This run uses the IHP SG13G2 PDK with a modified .lib file. The gates' delay, capacitance and power values were changed, so the results differ from those of the original IHP SG13G2. The other PDK files (.lef, .gds, wire RC) are unchanged.

`src/rtl/alu_op_sequencer.sv`:
```
// alu_op_sequencer
// Feeds tagged commands to an external combinational 128-bit ALU and collects
// its results in command order. Commands enter through a small circular FIFO,
// are issued into a registered operand stage that drives the ALU ports, and the
// ALU outputs are captured into a result register with its own handshake.
// DEPTH must be a power of two and at least 2 so the pointers wrap naturally.
module alu_op_sequencer #(
    parameter int WIDTH = 128,
    parameter int DEPTH = 4,
    parameter int TAG_W = 4
) (
    input  logic             clk,
    input  logic             rst,
    // command input
    input  logic             in_valid,
    output logic             in_ready,
    input  logic [3:0]       in_opcode,
    input  logic [WIDTH-1:0] in_a,
    input  logic [WIDTH-1:0] in_b,
    input  logic [4:0]       in_shift,
    input  logic [TAG_W-1:0] in_tag,
    // ALU drive
    output logic [3:0]       alu_opcode,
    output logic [WIDTH-1:0] alu_input1,
    output logic [WIDTH-1:0] alu_input2,
    output logic [4:0]       alu_shift,
    // ALU return
    input  logic [WIDTH-1:0] alu_result,
    input  logic             alu_carry,
    // result output
    output logic             out_valid,
    input  logic             out_ready,
    output logic [WIDTH-1:0] out_result,
    output logic             out_carry,
    output logic             out_illegal,
    output logic [TAG_W-1:0] out_tag,
    output logic             busy
);

    localparam int PTR_W = $clog2(DEPTH);
    localparam int CNT_W = PTR_W + 1;
    localparam logic [PTR_W-1:0] PTR_ONE   = PTR_W'(1);
    localparam logic [CNT_W-1:0] CNT_ONE   = CNT_W'(1);
    localparam logic [CNT_W-1:0] DEPTH_CNT = CNT_W'(DEPTH);
    localparam logic [3:0]       LAST_OP   = 4'd5;

    typedef struct packed {
        logic [3:0]       opcode;
        logic [WIDTH-1:0] a;
        logic [WIDTH-1:0] b;
        logic [4:0]       shift;
        logic [TAG_W-1:0] tag;
    } cmd_t;

    // ------------------------------------------------------------------
    // Command FIFO
    // ------------------------------------------------------------------
    cmd_t             fifo_mem [DEPTH];
    cmd_t             in_cmd;
    cmd_t             head_cmd;
    logic [PTR_W-1:0] wr_ptr_q, wr_ptr_d;
    logic [PTR_W-1:0] rd_ptr_q, rd_ptr_d;
    logic [CNT_W-1:0] count_q, count_d;
    logic             push;
    logic             pop;
    logic             fifo_nonempty;

    // ------------------------------------------------------------------
    // Issue stage (drives the ALU) and result stage
    // ------------------------------------------------------------------
    cmd_t             iss_cmd_q, iss_cmd_d;
    logic             issue_valid_q, issue_valid_d;
    logic [WIDTH-1:0] res_data_q, res_data_d;
    logic             res_carry_q, res_carry_d;
    logic             res_illegal_q, res_illegal_d;
    logic [TAG_W-1:0] res_tag_q, res_tag_d;
    logic             out_valid_q, out_valid_d;
    logic             adv1;
    logic             adv2;

    // Pack the incoming command fields into one FIFO entry.
    always_comb begin
        in_cmd        = '0;
        in_cmd.opcode = in_opcode;
        in_cmd.a      = in_a;
        in_cmd.b      = in_b;
        in_cmd.shift  = in_shift;
        in_cmd.tag    = in_tag;
    end

    // in_ready depends on the registered count only, so a full FIFO never
    // accepts even when a pop happens in the same cycle.
    assign in_ready      = (count_q < DEPTH_CNT);
    assign fifo_nonempty = (count_q != '0);
    assign push          = in_valid & in_ready;

    // Pipeline advance conditions: the result stage frees up when it is empty
    // or being consumed; the issue stage refills when empty or advancing.
    assign adv2 = issue_valid_q & (~out_valid_q | out_ready);
    assign adv1 = fifo_nonempty & (~issue_valid_q | adv2);
    assign pop  = adv1;

    assign head_cmd = fifo_mem[rd_ptr_q];

    // FIFO pointer and occupancy next-state; pointers wrap because DEPTH is a power of two.
    always_comb begin
        wr_ptr_d = wr_ptr_q;
        rd_ptr_d = rd_ptr_q;
        count_d  = count_q;
        if (push) begin
            wr_ptr_d = wr_ptr_q + PTR_ONE;
        end
        if (pop) begin
            rd_ptr_d = rd_ptr_q + PTR_ONE;
        end
        case ({push, pop})
            2'b10:   count_d = count_q + CNT_ONE;
            2'b01:   count_d = count_q - CNT_ONE;
            default: count_d = count_q;
        endcase
    end

    // FIFO control registers, cleared by reset so buffered commands are discarded.
    always_ff @(posedge clk) begin
        if (rst) begin
            wr_ptr_q <= '0;
            rd_ptr_q <= '0;
            count_q  <= '0;
        end else begin
            wr_ptr_q <= wr_ptr_d;
            rd_ptr_q <= rd_ptr_d;
            count_q  <= count_d;
        end
    end

    // FIFO storage; contents need no reset since the count gates every read.
    always_ff @(posedge clk) begin
        if (push) begin
            fifo_mem[wr_ptr_q] <= in_cmd;
        end
    end

    // Issue stage next-state: load the FIFO head on adv1, otherwise drain on adv2.
    // The operand fields keep their last value when the stage empties.
    always_comb begin
        iss_cmd_d     = iss_cmd_q;
        issue_valid_d = issue_valid_q;
        if (adv1) begin
            iss_cmd_d     = head_cmd;
            issue_valid_d = 1'b1;
        end else if (adv2) begin
            issue_valid_d = 1'b0;
        end
    end

    // Issue stage registers.
    always_ff @(posedge clk) begin
        if (rst) begin
            iss_cmd_q     <= '0;
            issue_valid_q <= 1'b0;
        end else begin
            iss_cmd_q     <= iss_cmd_d;
            issue_valid_q <= issue_valid_d;
        end
    end

    // Result stage next-state: capture the ALU outputs on adv2, otherwise
    // drop out_valid once the consumer takes the result while data holds.
    always_comb begin
        res_data_d    = res_data_q;
        res_carry_d   = res_carry_q;
        res_illegal_d = res_illegal_q;
        res_tag_d     = res_tag_q;
        out_valid_d   = out_valid_q;
        if (adv2) begin
            res_data_d    = alu_result;
            res_carry_d   = alu_carry;
            res_illegal_d = (iss_cmd_q.opcode > LAST_OP);
            res_tag_d     = iss_cmd_q.tag;
            out_valid_d   = 1'b1;
        end else if (out_valid_q & out_ready) begin
            out_valid_d   = 1'b0;
        end
    end

    // Result stage registers.
    always_ff @(posedge clk) begin
        if (rst) begin
            res_data_q    <= '0;
            res_carry_q   <= 1'b0;
            res_illegal_q <= 1'b0;
            res_tag_q     <= '0;
            out_valid_q   <= 1'b0;
        end else begin
            res_data_q    <= res_data_d;
            res_carry_q   <= res_carry_d;
            res_illegal_q <= res_illegal_d;
            res_tag_q     <= res_tag_d;
            out_valid_q   <= out_valid_d;
        end
    end

    // Output mapping.
    assign alu_opcode  = iss_cmd_q.opcode;
    assign alu_input1  = iss_cmd_q.a;
    assign alu_input2  = iss_cmd_q.b;
    assign alu_shift   = iss_cmd_q.shift;

    assign out_valid   = out_valid_q;
    assign out_result  = res_data_q;
    assign out_carry   = res_carry_q;
    assign out_illegal = res_illegal_q;
    assign out_tag     = res_tag_q;

    assign busy = fifo_nonempty | issue_valid_q | out_valid_q;

endmodule

```
`config.mk`:
```
export PLATFORM = ihp-sg13g2
export DESIGN_NAME = alu_op_sequencer
export DESIGN_NICKNAME = d
export VERILOG_FILES = /design/src/rtl/alu_op_sequencer.sv
export SDC_FILE = /design/constraint.sdc
export NUM_CORES = 2
export LEC_CHECK = 0
export ABC_AREA = 1
export BUFFER_PORTS_ARGS = -buffer_cell sg13g2_buf_2
export CORE_ASPECT_RATIO = 1.1
export CORE_MARGIN = 25
export CORE_UTILIZATION = 30
export DETAILED_ROUTE_END_ITERATION = 10
export LIB_FILES = /design/modified/sg13g2_stdcell_typ_1p20V_25C.lib
export SETUP_SLACK_MARGIN = 0.3
export SYNTH_ARGS = -nofsm -noshare
export SYNTH_HDL_FRONTEND = slang
export SYNTH_SLANG_ARGS = --single-unit
```
`constraint.sdc`:
```
create_clock -name clk -period 0.81 [get_ports clk]
set_input_delay 0.243 -clock clk [delete_from_list [all_inputs] [get_ports clk]]
set_output_delay 0.243 -clock clk [all_outputs]
set_load 0.01 [all_outputs]
```
`ihp-sg13g2_excerpts/config.mk`:
```
# Some lines of ihp-sg13g2/config.mk
# The design's config.mk overrides what is set with ?=.
export DONT_USE_CELLS += \
sg13g2_lgcp_1 \
sg13g2_sighold \
sg13g2_slgcp_1 \
sg13g2_dfrbp_2
export IO_PLACER_V ?= Metal2
export IO_PLACER_H ?= Metal3
export MIN_ROUTING_LAYER    ?= Metal2
export MAX_ROUTING_LAYER    ?= Metal5
```
`ihp-sg13g2_excerpts/tech.lef`:
```
# Some lines of ihp-sg13g2/lef/sg13g2_tech.lef
LAYER Metal2
  TYPE ROUTING ;
  DIRECTION VERTICAL ;
  PITCH 0.48 ;
  WIDTH 0.20 ;
END Metal2
LAYER Metal3
  TYPE ROUTING ;
  DIRECTION HORIZONTAL ;
  PITCH 0.42 ;
  WIDTH 0.20 ;
END Metal3
LAYER Metal4
  TYPE ROUTING ;
  DIRECTION VERTICAL ;
  PITCH 0.48 ;
  WIDTH 0.20 ;
END Metal4
LAYER Metal5
  TYPE ROUTING ;
  DIRECTION HORIZONTAL ;
  PITCH 0.42 ;
  WIDTH 0.20 ;
END Metal5
# Some lines of ihp-sg13g2/lef/sg13g2_stdcell.lef
SITE CoreSite
  CLASS CORE ;
  SIZE 0.48 BY 3.78 ;
END CoreSite
```
`ihp-sg13g2_excerpts/setRC.tcl`:
```
# Some lines of ihp-sg13g2/setRC.tcl
# Resistance in kohm and capacitance in pF, per um of wire. Final timing uses extracted values instead.
set_layer_rc -layer Metal2 -resistance 2.53519E-03 -capacitance 1.69121E-04
set_layer_rc -layer Metal3 -resistance 1.54329E-03 -capacitance 1.82832E-04
set_layer_rc -layer Metal4 -resistance 6.31424E-04 -capacitance 1.66454E-04
set_layer_rc -layer Metal5 -resistance 6.84051E-04 -capacitance 8.57431E-05
set_wire_rc -signal -resistance 2.07259E-03 -capacitance 1.73072E-04
set_wire_rc -clock -resistance 2.48603E-03 -capacitance 1.44812E-04
```
`ihp-sg13g2_excerpts/modified/cells.lib`:
```
/* modified .lib: these are not the original PDK's values */
/* An excerpt, not the whole library; the values are the modified ones that the flow read. It holds,
   for a selection of cell families, the type with the most instances after synthesis. Some cells of
   the worst setup path after layout are included. Delay tables are given for some arcs of that
   path, cut to the rows and columns near its slews and loads. Further tables are examples, with
   their first few index points only. Other cells, attributes and tables are omitted. */
/* /design/modified/sg13g2_stdcell_typ_1p20V_25C.lib (modified) */
library (sg13g2_stdcell_typ_1p20V_25C) {
  delay_model : table_lookup;
  capacitive_load_unit (1,pf);
  leakage_power_unit : "1pW";
  time_unit : "1ns";
  voltage_unit : "1V";
  input_threshold_pct_fall : 50;
  input_threshold_pct_rise : 50;
  nom_voltage : 1.2;
  output_threshold_pct_fall : 50;
  output_threshold_pct_rise : 50;
  slew_lower_threshold_pct_fall : 20;
  slew_lower_threshold_pct_rise : 20;
  slew_upper_threshold_pct_fall : 80;
  slew_upper_threshold_pct_rise : 80;
  power_lut_template (POWER_7x7ds1) {
    variable_1 : input_transition_time;
    variable_2 : total_output_net_capacitance;
  }
  lu_table_template (TIMING_DELAY_7x7ds1) {
    variable_1 : input_net_transition;
    variable_2 : total_output_net_capacitance;
  }
  power_lut_template (passive_POWER_7x1ds1) {
    variable_1 : input_transition_time;
  }
  cell (sg13g2_a21o_1) {
    area : 12.7008;
    cell_leakage_power : 196.287;
    pin (X) {
      direction : "output";
      function : "((A1*A2)+B1)";
      max_capacitance : 0.3;
      timing () {
        related_pin : "A1";
        timing_sense : positive_unate;
        timing_type : combinational;
        cell_rise (TIMING_DELAY_7x7ds1) {
          index_1 ("0.0186, 0.0966");
          index_2 ("0.001, 0.0234");
          values ( \
            "0.0839994, 0.157518", \
            "0.121309, 0.194957" \
          );
        }
      }
    }
    pin (A1) {
      direction : "input";
      capacitance : 0.00377744;
    }
    pin (A2) {
      direction : "input";
      capacitance : 0.0039022;
    }
    pin (B1) {
      direction : "input";
      capacitance : 0.00365797;
    }
  }
  cell (sg13g2_buf_1) {
    area : 7.2576;
    cell_leakage_power : 118.039;
    pin (X) {
      direction : "output";
      function : "A";
      max_capacitance : 0.3;
    }
    pin (A) {
      direction : "input";
      capacitance : 0.00289714;
    }
  }
  cell (sg13g2_buf_8) {
    area : 23.5872;
    pin (X) {
      direction : "output";
      function : "A";
      max_capacitance : 2.4;
      timing () {
        related_pin : "A";
        timing_sense : positive_unate;
        timing_type : combinational;
        cell_rise (TIMING_DELAY_7x7ds1) {
          index_1 ("0.0186, 0.0966");
          index_2 ("0.001, 0.1872, 0.312");
          values ( \
            "0.0368745, 0.0849493, 0.113901", \
            "0.0618278, 0.110679, 0.139533" \
          );
        }
      }
    }
    pin (A) {
      direction : "input";
      capacitance : 0.0109642;
    }
  }
  cell (sg13g2_dfrbpq_1) {
    area : 48.9888;
    cell_leakage_power : 490.095;
    pin (Q) {
      direction : "output";
      function : "IQ";
      max_capacitance : 0.3;
    }
    pin (CLK) {
      direction : "input";
      capacitance : 0.00390525;
      internal_power () {
        rise_power (passive_POWER_7x1ds1) {
          index_1 ("0.0186, 0.0966");
          values ( \
            "0.00607574, 0.00586328" \
          );
        }
      }
    }
    pin (D) {
      direction : "input";
      capacitance : 0.00200166;
    }
    pin (RESET_B) {
      direction : "input";
      capacitance : 0.00717219;
    }
    ff (IQ,IQN) {
      clear : "RESET_B'";
      clocked_on : "CLK";
      next_state : "D";
    }
  }
  cell (sg13g2_dfrbpq_2) {
    area : 50.8032;
    pin (Q) {
      direction : "output";
      function : "IQ";
      max_capacitance : 0.6;
      timing () {
        related_pin : "CLK";
        timing_sense : non_unate;
        timing_type : rising_edge;
        cell_fall (TIMING_DELAY_7x7ds1) {
          index_1 ("0.0186, 0.0966, 0.174");
          index_2 ("0.001, 0.0468");
          values ( \
            "0.153452, 0.210835", \
            "0.188023, 0.24534", \
            "0.211313, 0.268625" \
          );
        }
      }
    }
    pin (CLK) {
      direction : "input";
      capacitance : 0.00391847;
    }
    pin (D) {
      direction : "input";
      capacitance : 0.00200682;
    }
    pin (RESET_B) {
      direction : "input";
      capacitance : 0.00723432;
    }
    ff (IQ,IQN) {
      clear : "RESET_B'";
      clocked_on : "CLK";
      next_state : "D";
    }
  }
  cell (sg13g2_inv_1) {
    area : 5.4432;
    cell_leakage_power : 44.7323;
    pin (Y) {
      direction : "output";
      function : "!(A)";
      max_capacitance : 0.3;
      timing () {
        related_pin : "A";
        timing_sense : negative_unate;
        timing_type : combinational;
        cell_rise (TIMING_DELAY_7x7ds1) {
          index_1 ("0.0186, 0.0966");
          index_2 ("0.001, 0.0234");
          values ( \
            "0.0123388, 0.0509381", \
            "0.0239, 0.0764274" \
          );
        }
      }
    }
    pin (A) {
      direction : "input";
      capacitance : 0.00375636;
    }
  }
  cell (sg13g2_nand2_1) {
    area : 7.2576;
    cell_leakage_power : 52.8096;
    pin (Y) {
      direction : "output";
      function : "!(A*B)";
      max_capacitance : 0.3;
      internal_power () {
        related_pin : "B";
        rise_power (POWER_7x7ds1) {
          index_1 ("0.0186, 0.0966");
          index_2 ("0.001, 0.0234, 0.039");
          values ( \
            "0.00178388, 0.0019188, 0.00189623", \
            "0.00164437, 0.00179431, 0.00179907" \
          );
        }
      }
    }
    pin (A) {
      direction : "input";
      capacitance : 0.00288593;
    }
    pin (B) {
      direction : "input";
      capacitance : 0.00297812;
    }
  }
  cell (sg13g2_nand2_2) {
    area : 10.8864;
    pin (Y) {
      direction : "output";
      function : "!(A*B)";
      max_capacitance : 0.6;
      timing () {
        related_pin : "B";
        timing_sense : negative_unate;
        timing_type : combinational;
        cell_rise (TIMING_DELAY_7x7ds1) {
          index_1 ("0.0186, 0.0966");
          index_2 ("0.001, 0.0468");
          values ( \
            "0.0142754, 0.0523883", \
            "0.0282882, 0.0774323" \
          );
        }
      }
    }
    pin (A) {
      direction : "input";
      capacitance : 0.00559162;
    }
    pin (B) {
      direction : "input";
      capacitance : 0.00571313;
    }
  }
  cell (sg13g2_o21ai_1) {
    area : 9.072;
    cell_leakage_power : 93.7136;
    pin (Y) {
      direction : "output";
      function : "!((A1+A2)*B1)";
      max_capacitance : 0.3;
      timing () {
        related_pin : "A1";
        timing_sense : negative_unate;
        timing_type : combinational;
        cell_rise (TIMING_DELAY_7x7ds1) {
          index_1 ("0.0186, 0.0966, 0.174");
          index_2 ("0.001, 0.0234, 0.039");
          values ( \
            "0.0528048, 0.176665, 0.261477", \
            "0.0753252, 0.202265, 0.287301", \
            "0.0899684, 0.224174, 0.309521" \
          );
        }
      }
      internal_power () {
        related_pin : "B1";
        rise_power (POWER_7x7ds1) {
          index_1 ("0.0186, 0.0966, 0.174");
          index_2 ("0.001, 0.0234");
          values ( \
            "0.00134639, 0.00175468", \
            "0.00122446, 0.00156704", \
            "0.00134234, 0.00145203" \
          );
        }
      }
    }
    pin (A1) {
      direction : "input";
      capacitance : 0.00354013;
    }
    pin (A2) {
      direction : "input";
      capacitance : 0.00350763;
    }
    pin (B1) {
      direction : "input";
      capacitance : 0.00337011;
    }
  }
  cell (sg13g2_or3_1) {
    area : 12.7008;
    cell_leakage_power : 97.5384;
    pin (X) {
      direction : "output";
      function : "(A+B+C)";
      max_capacitance : 0.3;
      timing () {
        related_pin : "A";
        timing_sense : positive_unate;
        timing_type : combinational;
        cell_rise (TIMING_DELAY_7x7ds1) {
          index_1 ("0.0186, 0.0966, 0.174");
          index_2 ("0.001, 0.0234, 0.039");
          values ( \
            "0.0561641, 0.115011, 0.153039", \
            "0.0917345, 0.150925, 0.188918", \
            "0.115918, 0.176058, 0.214018" \
          );
        }
      }
    }
    pin (A) {
      direction : "input";
      capacitance : 0.0038654;
    }
    pin (B) {
      direction : "input";
      capacitance : 0.00376617;
    }
    pin (C) {
      direction : "input";
      capacitance : 0.00358059;
    }
  }
  cell (sg13g2_tiehi) {
    area : 7.2576;
    cell_leakage_power : 55.1628;
    pin (L_HI) {
      direction : "output";
      function : "1";
    }
  }
  cell (sg13g2_xnor2_1) {
    area : 14.5152;
    cell_leakage_power : 159.709;
    pin (Y) {
      direction : "output";
      function : "!(A^B)";
      max_capacitance : 0.3;
      timing () {
        related_pin : "A";
        timing_sense : non_unate;
        timing_type : combinational;
        cell_rise (TIMING_DELAY_7x7ds1) {
          index_1 ("0.0186, 0.0966, 0.174");
          index_2 ("0.001, 0.0234, 0.039");
          values ( \
            "0.0533082, 0.182687, 0.27082", \
            "0.080299, 0.214211, 0.302701", \
            "0.0970663, 0.24144, 0.330694" \
          );
        }
      }
    }
    pin (A) {
      direction : "input";
      capacitance : 0.00579044;
    }
    pin (B) {
      direction : "input";
      capacitance : 0.00524096;
    }
  }
}
```
(results with the modified .lib)
Yosys cells after proc, flatten, opt, wreduce, memory -nomap -nowiden
Memory sizes are Yosys's and may differ from the RTL's. A register that Yosys moved wholly into a read port is not among the register bits.
Index checks and enable logic that the tools add are counted.
{"block": "totals", "ff_bits": 143, "latchBits": 0, "ramBits": 1076, "romBits": 0, "inputBits": 402, "output_inout_bits": 402, "wordCells": 39, "mem_count": 1}
{"block": "classes", "addsub": 4, "mul": 0, "n_div": 0, "magnitude_cmp": 2, "eq_ne": 2, "shift": 0, "muxes": 7, "bitwise": 10, "reduce_logical": 4}
{"name": "fifo_mem", "depth": 4, "width": 269, "read_ports": 1, "rd_clocked_by_memory_dff": 1, "wr": 1, "line": "58", "rtl": "cmd_t fifo_mem [DEPTH];"}
{"op": "two-way mux 1 bit", "count": 6}
{"op": "case mux 3 bit (2 select lines)", "count": 1}
{"op": "nonzero test 2 bit", "count": 3}
{"op": "adder 2 x 1 -> 2 bit, second input constant", "count": 2}
{"op": "AND 1 bit", "count": 4}
{"op": "greater-than comparator 4 x 3 -> 1 bit, second input constant", "count": 1}
{"op": "OR 1 bit", "count": 4}
{"op": "adder 3 x 1 -> 3 bit, second input constant", "count": 1}
{"op": "less-than comparator 3 bit, second input constant", "count": 1}
{"op": "nonzero test 3 bit", "count": 1}
{"op": "subtractor 3 x 1 -> 3 bit, second input constant", "count": 1}
{"op": "equality test 2 x 1 -> 1 bit, second input constant", "count": 1}
{"op": "equality test 2 bit, second input constant", "count": 1}
{"op": "NOT 1 bit", "count": 2}

Longest topological paths before layout
{"block": "logic_depth", "ltp_word": 7, "mapped_depth": 12, "depth_no_buf": 9}

Least setup slack after synthesis
No wires, ideal clock.
{"block": "synth_timing", "kind": "input-to-reg", "start": "in out_ready", "end": "reg, netlist name alu_input2[105]", "setup_time_ns": 0.104, "t_arrival_ns": 0.681, "required_time_ns": 0.706, "setup_slack_ns": 0.025, "cell_stages": 12, "path_buffers": 5, "cell_sequence": "inv_1 -> nand3_1 -> buf_2 -> nand2_2 -> buf_8 -> inv_4 -> buf_16 -> buf_16 -> buf_16 -> nand3_1 -> nand3_1 -> inv_1"}
{"block": "synth_via", "elab_chain_len": 4}
{"item": "start, declared", "line": "32", "rtl": "input logic out_ready,"}
{"item": "OR 1 bit", "line": "99", "rtl": "assign adv2 = issue_valid_q & (~out_valid_q | out_ready);"}
{"item": "AND 1 bit", "line": "99"}
{"item": "OR 1 bit", "line": "100", "rtl": "assign adv1 = fifo_nonempty & (~issue_valid_q | adv2);"}
{"item": "AND 1 bit", "line": "100"}
Every way passes these cells.
A chain may end at the register's enable or synchronous reset.

Final worst setup path
{"block": "layout_timing", "start": "reg count_q[2]", "end": "reg, netlist name alu_input2[109]"}
{"block": "layout_via", "elab_chain_len": 2}
{"item": "start, declared", "line": "63", "rtl": "logic [CNT_W-1:0] count_q, count_d;"}
{"item": "start signal, assigned", "line": "132", "rtl": "count_q <= count_d;"}
{"item": "nonzero test 3 bit", "line": "94", "rtl": "assign fifo_nonempty = (count_q != '0);"}
{"item": "AND 1 bit", "line": "100"}
Every way passes these cells.

Use of the excerpt's cells after synthesis
{"cell": "nand2_1", "count": 1640, "total_area_um2": 11902.5}
{"cell": "dfrbpq_1", "count": 1488, "total_area_um2": 72895.3}
{"cell": "o21ai_1", "count": 1355, "total_area_um2": 12292.6}
{"cell": "inv_1", "count": 968, "total_area_um2": 5269.0}
{"cell": "buf_1", "count": 307, "total_area_um2": 2228.1}
{"cell": "buf_8", "count": 140, "total_area_um2": 3302.2}
{"cell": "nand2_2", "count": 6, "total_area_um2": 65.3}
{"cell": "xnor2_1", "count": 1, "total_area_um2": 14.5}
{"cell": "a21o_1", "count": 1, "total_area_um2": 12.7}
{"cell": "or3_1", "count": 1, "total_area_um2": 12.7}
{"cell": "tiehi", "count": 1, "total_area_um2": 7.3}
{"cell": "other types (8)", "count": 2398, "total_area_um2": 25127.6}
{"cell": "total", "count": 8306, "total_area_um2": 133129.8}

Worst setup path after layout, arc by arc
Loads are pin plus wire capacitance. Wire resistance can move a delay away from a plain table lookup.
{"block": "layout_path_start", "kind": "reg-to-reg", "launch_clock_arrival_ns": 0.3187}
{"cell": "dfrbpq_2", "pins": "CLK -> Q", "edges": "rise -> fall", "input_wire_delay_ns": 0.0000, "input_transition_ns": 0.0167, "load_pF": 0.0342, "cell_delay_ns": 0.1940}
{"cell": "inv_8", "pins": "A -> Y", "edges": "fall -> rise", "input_wire_delay_ns": 0.0003, "input_transition_ns": 0.0597, "load_pF": 0.0100, "cell_delay_ns": 0.0165}
{"cell": "nand3_1", "pins": "A -> Y", "edges": "rise -> fall", "input_wire_delay_ns": 0.0001, "input_transition_ns": 0.0121, "load_pF": 0.0087, "cell_delay_ns": 0.0511}
{"cell": "buf_1", "pins": "A -> X", "edges": "fall -> fall", "input_wire_delay_ns": 0.0001, "input_transition_ns": 0.0528, "load_pF": 0.0046, "cell_delay_ns": 0.0501}
{"cell": "buf_2", "pins": "A -> X", "edges": "fall -> fall", "input_wire_delay_ns": 0.0000, "input_transition_ns": 0.0165, "load_pF": 0.0067, "cell_delay_ns": 0.0447}
{"cell": "buf_2", "pins": "A -> X", "edges": "fall -> fall", "input_wire_delay_ns": 0.0001, "input_transition_ns": 0.0154, "load_pF": 0.0065, "cell_delay_ns": 0.0442}
{"cell": "buf_2", "pins": "A -> X", "edges": "fall -> fall", "input_wire_delay_ns": 0.0001, "input_transition_ns": 0.0152, "load_pF": 0.0073, "cell_delay_ns": 0.0448}
{"cell": "buf_2", "pins": "A -> X", "edges": "fall -> fall", "input_wire_delay_ns": 0.0001, "input_transition_ns": 0.0160, "load_pF": 0.0082, "cell_delay_ns": 0.0458}
{"cell": "buf_1", "pins": "A -> X", "edges": "fall -> fall", "input_wire_delay_ns": 0.0002, "input_transition_ns": 0.0167, "load_pF": 0.0044, "cell_delay_ns": 0.0397}
{"cell": "buf_1", "pins": "A -> X", "edges": "fall -> fall", "input_wire_delay_ns": 0.0000, "input_transition_ns": 0.0154, "load_pF": 0.0046, "cell_delay_ns": 0.0397}
{"cell": "buf_2", "pins": "A -> X", "edges": "fall -> fall", "input_wire_delay_ns": 0.0000, "input_transition_ns": 0.0157, "load_pF": 0.0076, "cell_delay_ns": 0.0452}
{"cell": "nand2_2", "pins": "B -> Y", "edges": "fall -> rise", "input_wire_delay_ns": 0.0001, "input_transition_ns": 0.0162, "load_pF": 0.0252, "cell_delay_ns": 0.0338}
{"cell": "buf_8", "pins": "A -> X", "edges": "rise -> rise", "input_wire_delay_ns": 0.0001, "input_transition_ns": 0.0397, "load_pF": 0.0765, "cell_delay_ns": 0.0628}
{"cell": "inv_16", "pins": "A -> Y", "edges": "rise -> fall", "input_wire_delay_ns": 0.0008, "input_transition_ns": 0.0331, "load_pF": 0.1315, "cell_delay_ns": 0.0200}
{"cell": "buf_8", "pins": "A -> X", "edges": "fall -> fall", "input_wire_delay_ns": 0.0043, "input_transition_ns": 0.0216, "load_pF": 0.0120, "cell_delay_ns": 0.0451}
{"cell": "buf_8", "pins": "A -> X", "edges": "fall -> fall", "input_wire_delay_ns": 0.0001, "input_transition_ns": 0.0133, "load_pF": 0.0254, "cell_delay_ns": 0.0456}
{"cell": "buf_8", "pins": "A -> X", "edges": "fall -> fall", "input_wire_delay_ns": 0.0001, "input_transition_ns": 0.0161, "load_pF": 0.0242, "cell_delay_ns": 0.0461}
{"cell": "buf_16", "pins": "A -> X", "edges": "fall -> fall", "input_wire_delay_ns": 0.0003, "input_transition_ns": 0.0159, "load_pF": 0.1161, "cell_delay_ns": 0.0498}
{"cell": "buf_16", "pins": "A -> X", "edges": "fall -> fall", "input_wire_delay_ns": 0.0090, "input_transition_ns": 0.0301, "load_pF": 0.0602, "cell_delay_ns": 0.0520}
{"cell": "nand3_1", "pins": "A -> Y", "edges": "fall -> rise", "input_wire_delay_ns": 0.0007, "input_transition_ns": 0.0177, "load_pF": 0.0149, "cell_delay_ns": 0.0375}
{"cell": "buf_4", "pins": "A -> X", "edges": "rise -> rise", "input_wire_delay_ns": 0.0003, "input_transition_ns": 0.0457, "load_pF": 0.0227, "cell_delay_ns": 0.0678}
{"cell": "nand3_1", "pins": "A -> Y", "edges": "rise -> fall", "input_wire_delay_ns": 0.0009, "input_transition_ns": 0.0260, "load_pF": 0.0040, "cell_delay_ns": 0.0374}
{"cell": "inv_1", "pins": "A -> Y", "edges": "fall -> rise", "input_wire_delay_ns": 0.0000, "input_transition_ns": 0.0387, "load_pF": 0.0025, "cell_delay_ns": 0.0181}
{"block": "layout_capture", "t_arrival_ns": 1.4682, "required_time_ns": 1.0280, "setup_slack_ns": -0.4403}

(results with the modified .lib)
==> flow_summary_export.csv <==
group,metric,value,unit
run_status,status,"finished with violations",
setup_path,critical_path_peak_fanout,8,
logic_synthesis,yosys-top-cells-count,"sg13g2_nand2_1 (1,640), sg13g2_dfrbpq_1 (1,488), sg13g2_o21ai_1 (1,355)",
timing,achievable-frequency,0.800,GHz
drt,metal2_layer_wirelength_in_the_final_routing,166000,um
logic_synthesis,yosysTopAreaCell,"sg13g2_dfrbpq_1",
final_layout,antenna_cells,0,
logic_synthesis,synth_area_leaders,"sg13g2_dfrbpq_1 (55%), sg13g2_o21ai_1 (9.2%), sg13g2_nand2_1 (8.9%)",
placed_design,place.port_buffers,803,
grt,globalRouteOverflowTotal,0,
grt,grt_max_degree,17,
final_layout,synthToLayoutAreaGrowth,30.8,%
cts,hold_buffers,399,
logic_synthesis,synth_top_area_frac,0.548,
drt,detailroute.wirelength.metal4,6330,um
timing,finalHoldViolCount,0,
min_path,timing.hold.worst.class,"in -> reg",
run_status,violations,"fanout limit, setup timing",
final_layout,finalNonFillerCells,11600,
cts,tritoncts_num_sinks,1488,
setup_path,startpoint_type,"flip-flop",
logic_synthesis,yosysMostFrequentCell,"sg13g2_nand2_1",
drt,viasPerCell,5.11,
cts,clk-insertion-delay-late,0.32,ns
setup_path,worst_ep_arrival,1.47,ns
floorplan,floorplan.initialDensity,0.302,
timing,tightest_slew,0.203,ns
timing,postLayoutSetupSlackWorst,-0.440,ns
placed_design,number_of_cells_after_detailed_placement,10900,
floorplan,die_area,513000,um^2
cts,number_of_h_tree_branching_levels,5,
grt,first_global_vias,61400,
setup_path,r2r.worst_path.cells,22,
timing,report.final.setup_viol,1473,
drt,wl_metal3,151000,um
power_and_ir_drop,design_power_total,205000,uW
placed_design,hpwl,254000,um
floorplan,core,441000,um^2
min_path,timing.hold.worst_path_depth,6,
setup_path,cells_traversed_along_the_worst_timing_path,"inv_8 > nand3_1 > buf_1 > buf_2 > buf_2 > buf_2 > buf_2 > buf_1 > buf_1 > buf_2 > nand2_2 > buf_8 > inv_16 > buf_8 > buf_8 > buf_8 > buf_16 > buf_16 > nand3_1 > buf_4 > nand3_1 > inv_1",
timing,relative_slew_slack,0.919,
timing,drv_fanout,1,
drt,routed_wire_length_per_instance,27.8,um
timing,finClkSkew,0.0355,ns
cts,cts-root-buf,"sg13g2_buf_16",
floorplan,boundaryPins,804,
drt,detailedRoute.firstPassIterationCount,5,
cts,clk_path_buf_depth,4,
floorplan,placement_rows,184,
placed_design,globalplace.congestion,0.556,
setup_path,worst_path_largest_cell_delay,0.19,ns
timing,report.final.slew_viol_count,0,
cts,cts.reportedPaths.clkPinSlew,0.02,ns
final_layout,count_of_nets_after_finishing,12000,
cts,tritoncts,"built",
floorplan,die_height,749,um
drt,dr_total_vias,59400,
setup_path,end_kind,"flip-flop",
grt,grt_pass1_wl,466000,um
logic_synthesis,yosys_warnings,1,
logic_synthesis,synth.avg_cell_area,16.0,um^2
drt,drt_iter0_drc,3178,
final_layout,drive_above_1_share,0.163,
floorplan,die_width,685,um
logic_synthesis,yosysSeqAreaShare,0.548,
drt,wirelength,323000,um
power_and_ir_drop,ir_drop_worst_case_vdd,47900,uV
logic_synthesis,ys_seq_elements,1488,
cts,numCtsBuffers,235,
logic_synthesis,ys_types,19,
timing,layout_worst_path_cycle_share,1.54,
power_and_ir_drop,power.density_cell_area,1180,nW/um^2
setup_path,worst_path_max_delay_cell,"sg13g2_dfrbpq_2",
setup_path,timing.critical_path.required,1.03,ns
floorplan,tapcell_count,0,
power_and_ir_drop,leakagePower,17.1,uW
timing,rsz0062_at_grt,"yes",
job,max_cap_violations,0,
final_layout,fillCellCount,27000,
setup_path,type_of_the_worst_setup_path,"reg -> reg",
logic_synthesis,syn-cell-area,133000,um^2
grt,track_usage,0.0782,
logic_synthesis,dominantRegCellSynth,"sg13g2_dfrbpq_1",
setup_path,crit_path_frequent_cell,"sg13g2_buf_2",
timing,min_period,1.25,ns
grt,antenna_violations_before_repair,1,
drt,remaining_drc_errors,0,
logic_synthesis,syn_inst,8306,
drt,route.antenna.remaining_nets,0,
==> worst paths after layout <==
path	start	endpoint	slack (ns)
min reg2reg	fifo_mem[0][220]	fifo_mem[0][220]	0.24
max	count_q[2]	alu_input2[109]	-0.44
min	in_valid	wr_ptr_q[0]	0.20
max reg2reg	count_q[2]	alu_input2[109]	-0.44
==> routing by layer <==
metal	global-route usage	share of wire	up-vias
Metal1	-	-	32300
Metal4	0.000956	0.020	10
Metal3	0.137	0.47	828
Metal2	0.179	0.51	26300
Metal5	0	0.00022	-
==> sequential cells by signal, indices dropped and copies added (netlist names) <==
name	cells
fifo_mem	1076
alu_input1	128
alu_input2	128
out_result	128
alu_shift	5
alu_opcode	4
iss_cmd_q	4
out_tag	4
count_q	3
rd_ptr_q	2
wr_ptr_q	2
issue_valid_q	1
out_carry	1
out_illegal	1
out_valid	1
==> layout make-up <==
cell class                 count  area (um^2)  share of cell area
clock buffer                 241        10900              0.0628
inverter                     974         5400              0.0310
multi-input combinational   5019        42600               0.245
sequential                  1488        72900               0.419
tie                         1488        10800              0.0620
timing repair buffer        2415        31400               0.180
==> metrics by stage <==
step           utilization  worst slack, ns  area (um^2)  TNS [ns]  hold slack [ns]
2_1_floorplan            -           0.0408       145000         0            0.225
3_3_place_gp         0.348           -0.388       154000   -317.50            0.232
3_5_place_dp         0.348           -0.418       154000   -329.96            0.235
4_1_cts              0.389           -0.562       172000   -490.86          -0.0308
5_1_grt              0.394           -0.616       174000   -708.85          -0.0401
6_report             0.394           -0.440       174000   -400.14            0.202
==> critical path: cells and delay by family (launching register included) <==
kind          cells  cell delay (ns)
buf+inv          18             0.79
flops             1             0.19
simple gates      4             0.16
==> report_power, final <==
group          total [uW]  switching (uW)  internal, uW
registers           80700            8140         72600
logic               71600           42700         28900
clock network       52600           28200         24400
total              205000           79000        126000
==> layout by cell type (no fill, tap or decap), drive strengths merged <==
cell type / n
tiehi: 1488
nand2b: 1064
or3: 1
inv: 974
dfrbpq: 1488
buf: 2257
nand3: 951
nand2: 1646
xnor2: 1
a21o: 1
dlygate4sd3: 399
o21ai: 1355
==> cell families (layout without fill, tap and decap cells) <==
logic type                Yosys count  count (layout)  share of synthesized area
other                               1            1488                  0.0000545
and+or+nand+nor                  3662            3662                      0.227
AOI/OAI and AO/OA                1356            1356                     0.0924
DFF                              1488            1488                      0.548
buffers and inverters            1798            3630                      0.133
xor gates and xnor gates            1               1                   0.000109
==> what timing repair did <==
item / 4_1_cts / 5_1_grt
pin swaps: 14 / 98
endpoints found under the hold margin: 1210 / 3
setup endpoints to repair: 1890 / 1890
setup buffers: 13 / 49
gates resized for setup: 41 / 174
Power figures use the tool's default switching activity.
